<file path="src/rtl/song_pkg.sv">
// Shared constants for the birthday-song player: note half-periods at 12 MHz,
// table entry layout and the sequencer state encoding.
package song_pkg;

  localparam int unsigned PW_DEF  = 20;
  localparam int unsigned DUR_W   = 4;
  localparam int unsigned ENTRY_W = PW_DEF + DUR_W;
  localparam int unsigned IDX_W   = 5;

  // Speaker half-periods in clocks: 12e6 / (2 * f_note)
  localparam logic [PW_DEF-1:0] NOTE_REST = 20'd0;
  localparam logic [PW_DEF-1:0] NOTE_C4   = 20'd22933;
  localparam logic [PW_DEF-1:0] NOTE_D4   = 20'd20431;
  localparam logic [PW_DEF-1:0] NOTE_E4   = 20'd18202;
  localparam logic [PW_DEF-1:0] NOTE_F4   = 20'd17181;
  localparam logic [PW_DEF-1:0] NOTE_G4   = 20'd15306;
  localparam logic [PW_DEF-1:0] NOTE_A4   = 20'd13636;
  localparam logic [PW_DEF-1:0] NOTE_B4   = 20'd12149;
  localparam logic [PW_DEF-1:0] NOTE_C5   = 20'd11467;
  localparam logic [PW_DEF-1:0] NOTE_D5   = 20'd10216;
  localparam logic [PW_DEF-1:0] NOTE_E5   = 20'd9101;
  localparam logic [PW_DEF-1:0] NOTE_F5   = 20'd8590;
  localparam logic [PW_DEF-1:0] NOTE_G5   = 20'd7653;
  localparam logic [PW_DEF-1:0] NOTE_A5   = 20'd6818;
  localparam logic [PW_DEF-1:0] NOTE_B5   = 20'd6074;
  localparam logic [PW_DEF-1:0] NOTE_C6   = 20'd5733;

  typedef logic [2:0] state_t;
  localparam state_t ST_IDLE  = 3'd0;
  localparam state_t ST_FETCH = 3'd1;
  localparam state_t ST_LOAD  = 3'd2;
  localparam state_t ST_PLAY  = 3'd3;
  localparam state_t ST_GAP   = 3'd4;
  localparam state_t ST_DONE  = 3'd5;

  // A zero duration plays as one unit
  function automatic logic [DUR_W-1:0] dur_eff(input logic [DUR_W-1:0] d);
    return (d == '0) ? DUR_W'(1) : d;
  endfunction

endpackage

</file>
<file path="src/rtl/song_rom.sv">
// Synchronous note table, one-cycle read latency. TABLE_SEL=0 is the birthday
// song; TABLE_SEL=1 is a three-entry tune used for short simulations.
module song_rom
  import song_pkg::*;
#(
  parameter int unsigned SONG_LEN  = 25,
  parameter int unsigned PW        = 20,
  parameter int unsigned TABLE_SEL = 0
) (
  input  logic             clk,
  input  logic             rst,
  input  logic [IDX_W-1:0] addr,
  output logic [PW-1:0]    period,
  output logic [DUR_W-1:0] dur
);

  localparam int unsigned EW = PW + DUR_W;

  logic [EW-1:0] entry_c;

  always_comb begin
    entry_c = '0;
    if (TABLE_SEL == 1) begin
      case (addr)
        5'd0:    entry_c = {PW'(100), 4'd1};
        5'd1:    entry_c = {PW'(0),   4'd2};
        5'd2:    entry_c = {PW'(50),  4'd0};
        default: entry_c = '0;
      endcase
    end else begin
      case (addr)
        5'd0:    entry_c = {PW'(NOTE_G4), 4'd3};
        5'd1:    entry_c = {PW'(NOTE_G4), 4'd1};
        5'd2:    entry_c = {PW'(NOTE_A4), 4'd4};
        5'd3:    entry_c = {PW'(NOTE_G4), 4'd4};
        5'd4:    entry_c = {PW'(NOTE_C5), 4'd4};
        5'd5:    entry_c = {PW'(NOTE_B4), 4'd8};
        5'd6:    entry_c = {PW'(NOTE_G4), 4'd3};
        5'd7:    entry_c = {PW'(NOTE_G4), 4'd1};
        5'd8:    entry_c = {PW'(NOTE_A4), 4'd4};
        5'd9:    entry_c = {PW'(NOTE_G4), 4'd4};
        5'd10:   entry_c = {PW'(NOTE_D5), 4'd4};
        5'd11:   entry_c = {PW'(NOTE_C5), 4'd8};
        5'd12:   entry_c = {PW'(NOTE_G4), 4'd3};
        5'd13:   entry_c = {PW'(NOTE_G4), 4'd1};
        5'd14:   entry_c = {PW'(NOTE_G5), 4'd4};
        5'd15:   entry_c = {PW'(NOTE_E5), 4'd4};
        5'd16:   entry_c = {PW'(NOTE_C5), 4'd4};
        5'd17:   entry_c = {PW'(NOTE_B4), 4'd4};
        5'd18:   entry_c = {PW'(NOTE_A4), 4'd8};
        5'd19:   entry_c = {PW'(NOTE_F5), 4'd3};
        5'd20:   entry_c = {PW'(NOTE_F5), 4'd1};
        5'd21:   entry_c = {PW'(NOTE_E5), 4'd4};
        5'd22:   entry_c = {PW'(NOTE_C5), 4'd4};
        5'd23:   entry_c = {PW'(NOTE_D5), 4'd4};
        5'd24:   entry_c = {PW'(NOTE_C5), 4'd8};
        default: entry_c = '0;
      endcase
    end
    if (32'(addr) >= SONG_LEN) entry_c = '0;
  end

  always_ff @(posedge clk or negedge rst) begin
    if (!rst) begin
      period <= '0;
      dur    <= '0;
    end else begin
      {period, dur} <= entry_c;
    end
  end

endmodule

</file>
<file path="src/rtl/song_sequencer.sv">
// Steps through the note table, hands each half-period to the tone generator,
// holds it for its duration, then inserts a silent gap. SONG_LOOP_EN repeats the song.
module song_sequencer
  import song_pkg::*;
#(
  parameter int unsigned SONG_LEN    = 25,
  parameter int unsigned PW          = 20,
  parameter int unsigned UNIT_CYCLES = 750_000,
  parameter int unsigned GAP_CYCLES  = 60_000,
  parameter int unsigned TABLE_SEL   = 0
) (
  input  logic             clk,
  input  logic             rst,
  input  logic             start,
  input  logic             stop,
  input  logic             note_ready,
  output logic             note_valid,
  output logic [PW-1:0]    note_period,
  output logic             tone_en,
  output logic [IDX_W-1:0] note_idx,
  output logic             busy,
  output logic             done
);

  localparam int unsigned HW = $clog2(15 * UNIT_CYCLES);
  localparam int unsigned GW = (GAP_CYCLES > 1) ? $clog2(GAP_CYCLES) : 1;
  localparam logic [IDX_W-1:0] LAST_IDX = IDX_W'(SONG_LEN - 1);

  state_t           state_q, state_nxt;
  logic [IDX_W-1:0] idx_nxt;
  logic [HW-1:0]    hold_q, hold_nxt;
  logic [GW-1:0]    gap_q, gap_nxt;
  logic [PW-1:0]    period_nxt;
  logic [PW-1:0]    rom_period;
  logic [DUR_W-1:0] rom_dur;

  // ROM is addressed with the upcoming index so the entry is ready during FETCH
  song_rom #(
    .SONG_LEN (SONG_LEN),
    .PW       (PW),
    .TABLE_SEL(TABLE_SEL)
  ) u_rom (
    .clk   (clk),
    .rst   (rst),
    .addr  (idx_nxt),
    .period(rom_period),
    .dur   (rom_dur)
  );

  always_comb begin
    state_nxt  = state_q;
    idx_nxt    = note_idx;
    hold_nxt   = hold_q;
    gap_nxt    = gap_q;
    period_nxt = note_period;
    case (state_q)
      ST_IDLE: begin
        if (start && !stop) begin
          state_nxt = ST_FETCH;
          idx_nxt   = '0;
        end
      end
      ST_FETCH: begin
        state_nxt  = ST_LOAD;
        period_nxt = rom_period;
      end
      ST_LOAD: begin
        if (note_ready) begin
          state_nxt = ST_PLAY;
          hold_nxt  = HW'(32'(dur_eff(rom_dur)) * UNIT_CYCLES - 32'd1);
        end
      end
      ST_PLAY: begin
        if (hold_q == '0) begin
          state_nxt = ST_GAP;
          gap_nxt   = GW'(GAP_CYCLES - 1);
        end else begin
          hold_nxt = hold_q - HW'(1);
        end
      end
      ST_GAP: begin
        if (gap_q == '0) begin
          if (note_idx == LAST_IDX) begin
`ifdef SONG_LOOP_EN
            state_nxt = ST_FETCH;
            idx_nxt   = '0;
`else
            state_nxt = ST_DONE;
`endif
          end else begin
            state_nxt = ST_FETCH;
            idx_nxt   = note_idx + IDX_W'(1);
          end
        end else begin
          gap_nxt = gap_q - GW'(1);
        end
      end
      ST_DONE:  state_nxt = ST_IDLE;
      default:  state_nxt = ST_IDLE;
    endcase
    if (stop && state_q != ST_IDLE) begin
      state_nxt = ST_IDLE;
      idx_nxt   = '0;
    end
    if (state_nxt == ST_IDLE) period_nxt = '0;
  end

  always_ff @(posedge clk or negedge rst) begin
    if (!rst) begin
      state_q     <= ST_IDLE;
      note_idx    <= '0;
      hold_q      <= '0;
      gap_q       <= '0;
      note_valid  <= 1'b0;
      note_period <= '0;
      tone_en     <= 1'b0;
      busy        <= 1'b0;
      done        <= 1'b0;
    end else begin
      state_q     <= state_nxt;
      note_idx    <= idx_nxt;
      hold_q      <= hold_nxt;
      gap_q       <= gap_nxt;
      note_valid  <= (state_nxt == ST_LOAD);
      note_period <= period_nxt;
      tone_en     <= (state_nxt == ST_PLAY) && (period_nxt != '0);
      busy        <= (state_nxt != ST_IDLE);
      done        <= (state_nxt == ST_DONE);
    end
  end

endmodule

</file>
<file path="config.mk">
export PLATFORM = ihp-sg13g2
export DESIGN_NAME = song_sequencer
export DESIGN_NICKNAME = d
export VERILOG_FILES = /design/src/rtl/song_pkg.sv /design/src/rtl/song_rom.sv /design/src/rtl/song_sequencer.sv
export SDC_FILE = /design/constraint.sdc
export NUM_CORES = 1
export LEC_CHECK = 0
export BUFFER_PORTS_ARGS = -buffer_cell sg13g2_buf_4
export CORE_MARGIN = 20
export CORE_UTILIZATION = 60
export DETAILED_ROUTE_END_ITERATION = 12
export PLACE_DENSITY = 0.8
export SYNTH_ARGS = -nofsm -noshare
export SYNTH_HDL_FRONTEND = slang
export SYNTH_HIERARCHICAL = 1
export SYNTH_SLANG_ARGS = --single-unit
export TNS_END_PERCENT = 30
</file>
<file path="constraint.sdc">
create_clock -name clk -period 2.4 [get_ports clk]
set_input_delay 0 -clock clk [delete_from_list [all_inputs] [get_ports clk]]
set_output_delay 0 -clock clk [all_outputs]
set_load 0.05 [all_outputs]
</file>
==> results of run 1 <==
layout make-up:
| class | count | area share (%) |
|---|---|---|
| Inverter | 21 | 1.027 |
| Clock buffer | 17 | 3.468 |
| Sequential cell | 90 | 39.01 |
| Timing Repair Buffer | 120 | 9.953 |
| Tie cell | 6 | 0.3853 |
| Clock inverter | 6 | 0.2890 |
| Multi-Input combinational cell | 536 | 45.87 |
kinds of logic after synthesis:
family | after synthesis | synth area share (%)
simple gates | 337 | 29.51
compound gates | 184 | 17.22
buf+inv | 92 | 9.137
flops | 90 | 41.74
xor+xnor | 8 | 1.099
mux | 7 | 1.237
other cells | 1 | 0.06870
flip-flops by register name (all words and copies together) (netlist names):
register      flops
u_rom/dur         4
note_period      20
gap_q            16
tone_en           1
note_idx          5
busy              1
done              1
state_q           3
u_rom/period     14
note_valid        1
hold_q           24
cell usage in the layout (no fill, tap or decap), types with 6 or more instances in the layout:
cell / count
nand2b_1: 19
o21ai_1: 71
or4_1: 6
nor3_1: 30
nor2b_1: 30
dfrbpq_1: 90
and2_1: 13
a21oi_1: 62
nand4_1: 11
a221oi_1: 10
nor4_1: 30
inv_1: 26
and3_1: 10
a22oi_1: 29
buf_4: 34
nor2_1: 49
buf_8: 16
nand3b_1: 7
or2_1: 14
tielo: 6
xnor2_1: 7
buf_1: 83
nand3_1: 42
a21o_1: 12
nand2_1: 57
synthesized netlist by cell type:
cell type	instances	area, um^2
buf_1	39	283.0
mux2_2	2	39.92
or2_2	1	10.89
nand2_1	57	413.7
xnor2_1	7	101.6
inv_1	20	108.9
nor4_1	30	326.6
tielo	1	7.258
buf_16	2	90.72
o21ai_1	71	644.1
or2_1	14	127.0
dfrbpq_1	90	4409
and3_1	10	127.0
nor2_1	49	355.6
or4_1	6	87.09
nand3_1	42	381.0
and2_1	13	117.9
nor3_2	1	16.33
nand3b_1	7	88.91
nand2_2	2	21.77
a22oi_1	29	314.6
nand4_1	11	119.8
and4_1	3	43.55
mux2_1	5	90.72
xor2_1	1	14.52
a21oi_1	62	562.5
nand2b_1	19	172.4
nor2_2	1	10.89
inv_2	1	7.258
nor3_1	30	272.2
or3_1	5	63.50
buf_4	8	116.1
buf_8	11	259.5
nor2b_2	3	38.10
buf_2	11	99.79
nand2b_2	2	29.03
a221oi_1	10	145.2
nor2b_1	30	272.2
nor4_2	1	21.77
a21o_1	12	152.4
report_power, final:
| part | switching [mW] | internal, mW |
|---|---|---|
| Clock | 0.386 | 0.510 |
| Combinational | 0.750 | 0.421 |
| Sequential | 0.148 | 2.32 |
| Total | 1.28 | 3.25 |
worst min path at each step:
stage | slack [ps] | to | start | cells past startpoint
after floorplan | 100 | busy$_DFF_PN0_ | rst | 0
after global placement | 220 | done$_DFF_PN0_ | rst | 1
after detailed placement | 230 | done$_DFF_PN0_ | rst | 1
after CTS | 20 | note_idx[1]$_DFF_PN0_ | stop | 4
after global routing | 30 | note_idx[1]$_DFF_PN0_ | stop | 3
final | 40 | note_idx[1]$_DFF_PN0_ | stop | 4
worst max-delay path: cells and delay by family, from the launching register on:
family          cells  cell delay [ps]
simple gates        6             1230
flops               1              200
xor+xnor            1              130
buf+inv             2              370
compound gates      1              110
metal layers:
metal	routed length, um	GRT usage (%)	vias to the layer above
Metal1	-	-	2762
Metal2	9798	22.90	2594
Metal3	8825	14.57	259
Metal4	1264	0.2163	4
Metal5	3	0	-
timing repair:
action / in CTS / in global routing
endpoints found under the setup margin: 0 / 2
hold buffers: 1 / 0
setup buffers: 0 / 2
endpoints found under the hold margin: 1 / 0
==> reports/results.ini, run 1 <==
[sta]
skew_ps = 5.141
whs_ps = 40.16
period_minus_slack_ps = 2175
relSlewSlack_pct = 81.95
setup_viol = 0
drv_fanout = 1
finalMaxSlewViolations = 0
setup_tns_ps = 0
worstMarginPinSlew_ps = 452.7
fin_ws_ps = 225.2
grt_setup_unrepaired = false
hold_viol = 0
period_share_pct = 90.62
clock.fmax_ghz = 0.4598

[pwr]
power_mw = 4.535
ir_drop_mv = 6.015
p_per_area_mw_per_mm2 = 401.3
p_leak_nw = 423.4

[clocking]
cts_resized = 0
cts_tree = built
clockBufferDepth = 2
htree_levels = 4
insertion_delay_ps = 340
cts_sinks = 90
numCtsBuffers = 17
cts-root-buf = buf_4
clk_pin_slew_ps = 40

[finish]
multi_input_area_mm2 = 0.005184
stdcell_count = 796
utilization_pct = 66.38
fillers = 842
syn_to_final_growth_pct = 6.972
diodes = 0
fin_area_mm2 = 0.01130
drive_above_1_share_pct = 8.417
seq_area_mm2 = 0.004409
nets = 797

[global_routing]
grt_start_max_net_pins = 17
antenna_found_initial = 0
gr-usage-all-layers_pct = 9.187
grt_pass1_vias = 5305
grt_overflow = 0
grt_pass1_wl_um = 32280

[setup_path]
required_ps = 2610
worstSetupPathType = flop to flop
crit_slowest_cell = nand4_1
setup.worst_path.end = u_rom/period[9]$_DFF_PN0_
slowest_delay_ps = 300
path_cells = nor4_1, nand3_1, or4_1, nand3_1, nand4_1, buf_1, buf_1, xnor2_1, a21oi_1, nor3_2
r2r_slack_ps = 230
critPathCaptureType = flop
arrival_ps = 2380
reg2reg_depth = 10
reg2reg_to = u_rom/period[9]$_DFF_PN0_
start_kind = flop
cp_max_fo = 6
reg2reg_from = gap_q[4]$_DFFE_PN0P_
crit_start = gap_q[4]$_DFFE_PN0P_

[place]
place_area_mm2 = 0.01084
hpwl_um = 15270
gp_congestion = 0.5042
placedCellCount = 770
dpl_worst_slack_ps = 206.1
portBuffers = 33

[floorplanning]
core_area_mm2 = 0.01703
die_area_mm2 = 0.02982
taps = 0
rows = 34
dieHeight_um = 172.7
pin_count = 34
start_util_pct = 62.05
die_x_um = 172.7

[drt]
initialDrtViolationCount = 449
drc_errors = 0
first_pass_iters = 4
ant_nets = 0
wire_per_inst_um = 24.99
vias = 5619
viasPerCell = 7.059
wl_um = 19890

[yosys]
synth_area_per_cell_um2 = 14.69
syn_area_mm2 = 0.01057
synth_warnings = 4
yosysUniqueCellTypes = 40
synth_cells = 719
yosysSeqAreaShare_pct = 41.74
ys_ff_latch = 90

[outcome]
violations = fanout limit
status = finished with violations

[worst_hold_path]
hold_class = primary input to flop

[job]
drv_cap = 0

Power figures use the tool's default switching activity.
==> run 2: changes to the inputs <==
--- a/config.mk
+++ b/config.mk
@@ -9,6 +9,7 @@
 export CORE_MARGIN = 20
 export CORE_UTILIZATION = 60
 export DETAILED_ROUTE_END_ITERATION = 12
+export MAX_ROUTING_LAYER = Metal4
 export PLACE_DENSITY = 0.8
 export SYNTH_ARGS = -nofsm -noshare
 export SYNTH_HDL_FRONTEND = slang
==> constraint.sdc (replaced) <==
create_clock -name clk -period 2.2 [get_ports clk]
set_input_delay 0 -clock clk [delete_from_list [all_inputs] [get_ports clk]]
set_output_delay 0 -clock clk [all_outputs]
set_load 0.05 [all_outputs]
==> reports/results.ini, run 2 (synthesis results as in run 1) <==
[outcome]
status = finished with violations
violations = fanout limit

[clocking]
cts_tree = built
cts_sinks = 90  ; unchanged
numCtsBuffers = 17  ; unchanged
cts-root-buf = buf_4
htree_levels = 4  ; unchanged
clockBufferDepth = 2  ; unchanged
insertion_delay_ps = 340  ; about the same
clk_pin_slew_ps = 40  ; about the same

[place]
gp_congestion = 0.6137  ; +22%
portBuffers = 33  ; unchanged
placedCellCount = 774  ; +0.52%
place_area_mm2 = 0.01090  ; +0.49%
dpl_worst_slack_ps = 110.0  ; -96.03 ps
hpwl_um = 15260  ; -0.10%

[pwr]
ir_drop_mv = 4.668  ; -22%
p_per_area_mw_per_mm2 = 434.3  ; +8.2%
p_leak_nw = 418.8  ; -1.1%
power_mw = 4.948  ; +9.1%

[finish]
syn_to_final_growth_pct = 7.831
nets = 802  ; +0.63%
fin_area_mm2 = 0.01139  ; +0.80%
stdcell_count = 801  ; +0.63%
utilization_pct = 66.91  ; +0.53 points
diodes = 0  ; unchanged
largest_register = hold_q
final_cell_mix = 90 x dfrbpq_1, 82 x buf_1, 71 x o21ai_1
reg.largest.list = hold_q x24, note_period x20, gap_q x16
layout_commonest_cell = dfrbpq_1
drive_above_1_share_pct = 9.488  ; +1.1 points
largest_register_ffs = 24  ; unchanged

[drt]
initialDrtViolationCount = 318  ; -29%
wl_um = 20060  ; +0.83%
metal2_length_um = 10090  ; +3.0%
viasPerCell = 6.943  ; -1.6%
ant_nets = 0  ; unchanged
drc_errors = 0  ; unchanged
metal3_length_um = 8791  ; -0.39%
wire_per_inst_um = 25.04  ; +0.20%
first_pass_iters = 5  ; +1
wl_metal4_um = 1173  ; -7.2%
vias = 5561  ; -1.0%

[floorplanning]
pin_count = 34  ; unchanged
taps = 0  ; unchanged
die_area_mm2 = 0.02982  ; unchanged
rows = 34  ; unchanged
dieHeight_um = 172.7  ; unchanged
die_x_um = 172.7  ; unchanged
start_util_pct = 62.05  ; unchanged
core_area_mm2 = 0.01703  ; unchanged

[sta]
hold_viol = 0  ; unchanged
relSlewSlack_pct = 78.98  ; -3.0 points
clock.fmax_ghz = 0.4877  ; +6.1%
finalMaxSlewViolations = 0  ; unchanged
setup_viol = 0  ; unchanged
setup_tns_ps = 0  ; unchanged
period_share_pct = 93.20  ; +2.6 points
fin_ws_ps = 149.7  ; -75.53 ps
worstMarginPinSlew_ps = 526.9  ; +74.25 ps
drv_fanout = 1  ; unchanged
skew_ps = 5.034  ; -0.1066 ps
whs_ps = 68.37  ; +28.22 ps
period_minus_slack_ps = 2050  ; -124.5 ps

[setup_path]
critPathCaptureType = flop
arrival_ps = 2260  ; -120 ps
required_ps = 2410  ; -200 ps
worstSetupPathType = flop to flop
cp_max_fo = 8  ; +2
start_kind = flop

[global_routing]
antenna_found_initial = 0  ; unchanged
grt_start_max_net_pins = 17  ; unchanged
grt_pass1_vias = 5368  ; +1.2%
grt_overflow = 0  ; unchanged
grt_pass1_wl_um = 32620  ; +1.1%
gr-usage-all-layers_pct = 12.86  ; +3.7 points

[worst_hold_path]
hold_class = primary input to async pin

[job]
drv_cap = 0  ; unchanged

run 2: changes by cell type in the layout (fill, tap and decap cells not counted):
cell    change
nor3_1      -1
buf_1       -1
nor4_2      +2
nor3_2      +1
buf_8       +1
nor4_1      -2
buf_2       +5
run 2: report_power, final:
group | total (mW) | switching (mW) | internal [mW]
combinational | 1.28 | 0.814 | 0.468
sequential | 2.69 | 0.155 | 2.53
clock | 0.979 | 0.422 | 0.557
run 2: final timing paths:
kind	endpoint	startpoint	slack (ps)	depth (start not counted)
min in group clk	note_idx[1]$_DFF_PN0_	start	70	5
min reg2reg	note_period[0]$_DFF_PN0_	u_rom/period[0]$_DFF_PN0_	300	2
min	state_q[1]$_DFF_PN0_	rst	70	2
max in group asynchronous	note_period[13]$_DFF_PN0_	rst	1540	4
max	u_rom/period[2]$_DFF_PN0_	gap_q[11]$_DFFE_PN0P_	150	11
max reg2reg	u_rom/period[2]$_DFF_PN0_	gap_q[11]$_DFFE_PN0P_	150	11
run 2: metal layers:
layer   GRT usage, %  up-vias  part of all wire (%)
Metal5             -        -                     0
Metal4       0.03090        0                   5.8
Metal2         23.45     2550                    50
Metal1             -     2763                     -
Metal3         14.58      248                    44
run 2: area by class of cell:
class / count / area [um^2]
fill: 842 / 5634
multi-input combinational: 536 / 5213
sequential: 90 / 4409
timing repair buffer: 125 / 1187
clock buffer: 17 / 391.9
inverter: 21 / 116.1
tie: 6 / 43.55
clock inverter: 6 / 32.66
run 2: timing repair:
action	in CTS	in global routing
hold endpoints to repair	1	0
setup buffers	0	3
hold buffers	1	0
setup endpoints to repair	0	16
resized for setup	0	4
run 2: worst max-delay path: stages (launching register included):
cell	delay, ps
dfrbpq_1	220
nor4_2	220
nand2_1	120
buf_1	150
or4_1	260
nand4_1	80
nand3_1	280
buf_2	190
and2_1	130
or2_1	110
a22oi_1	80
o21ai_1	80
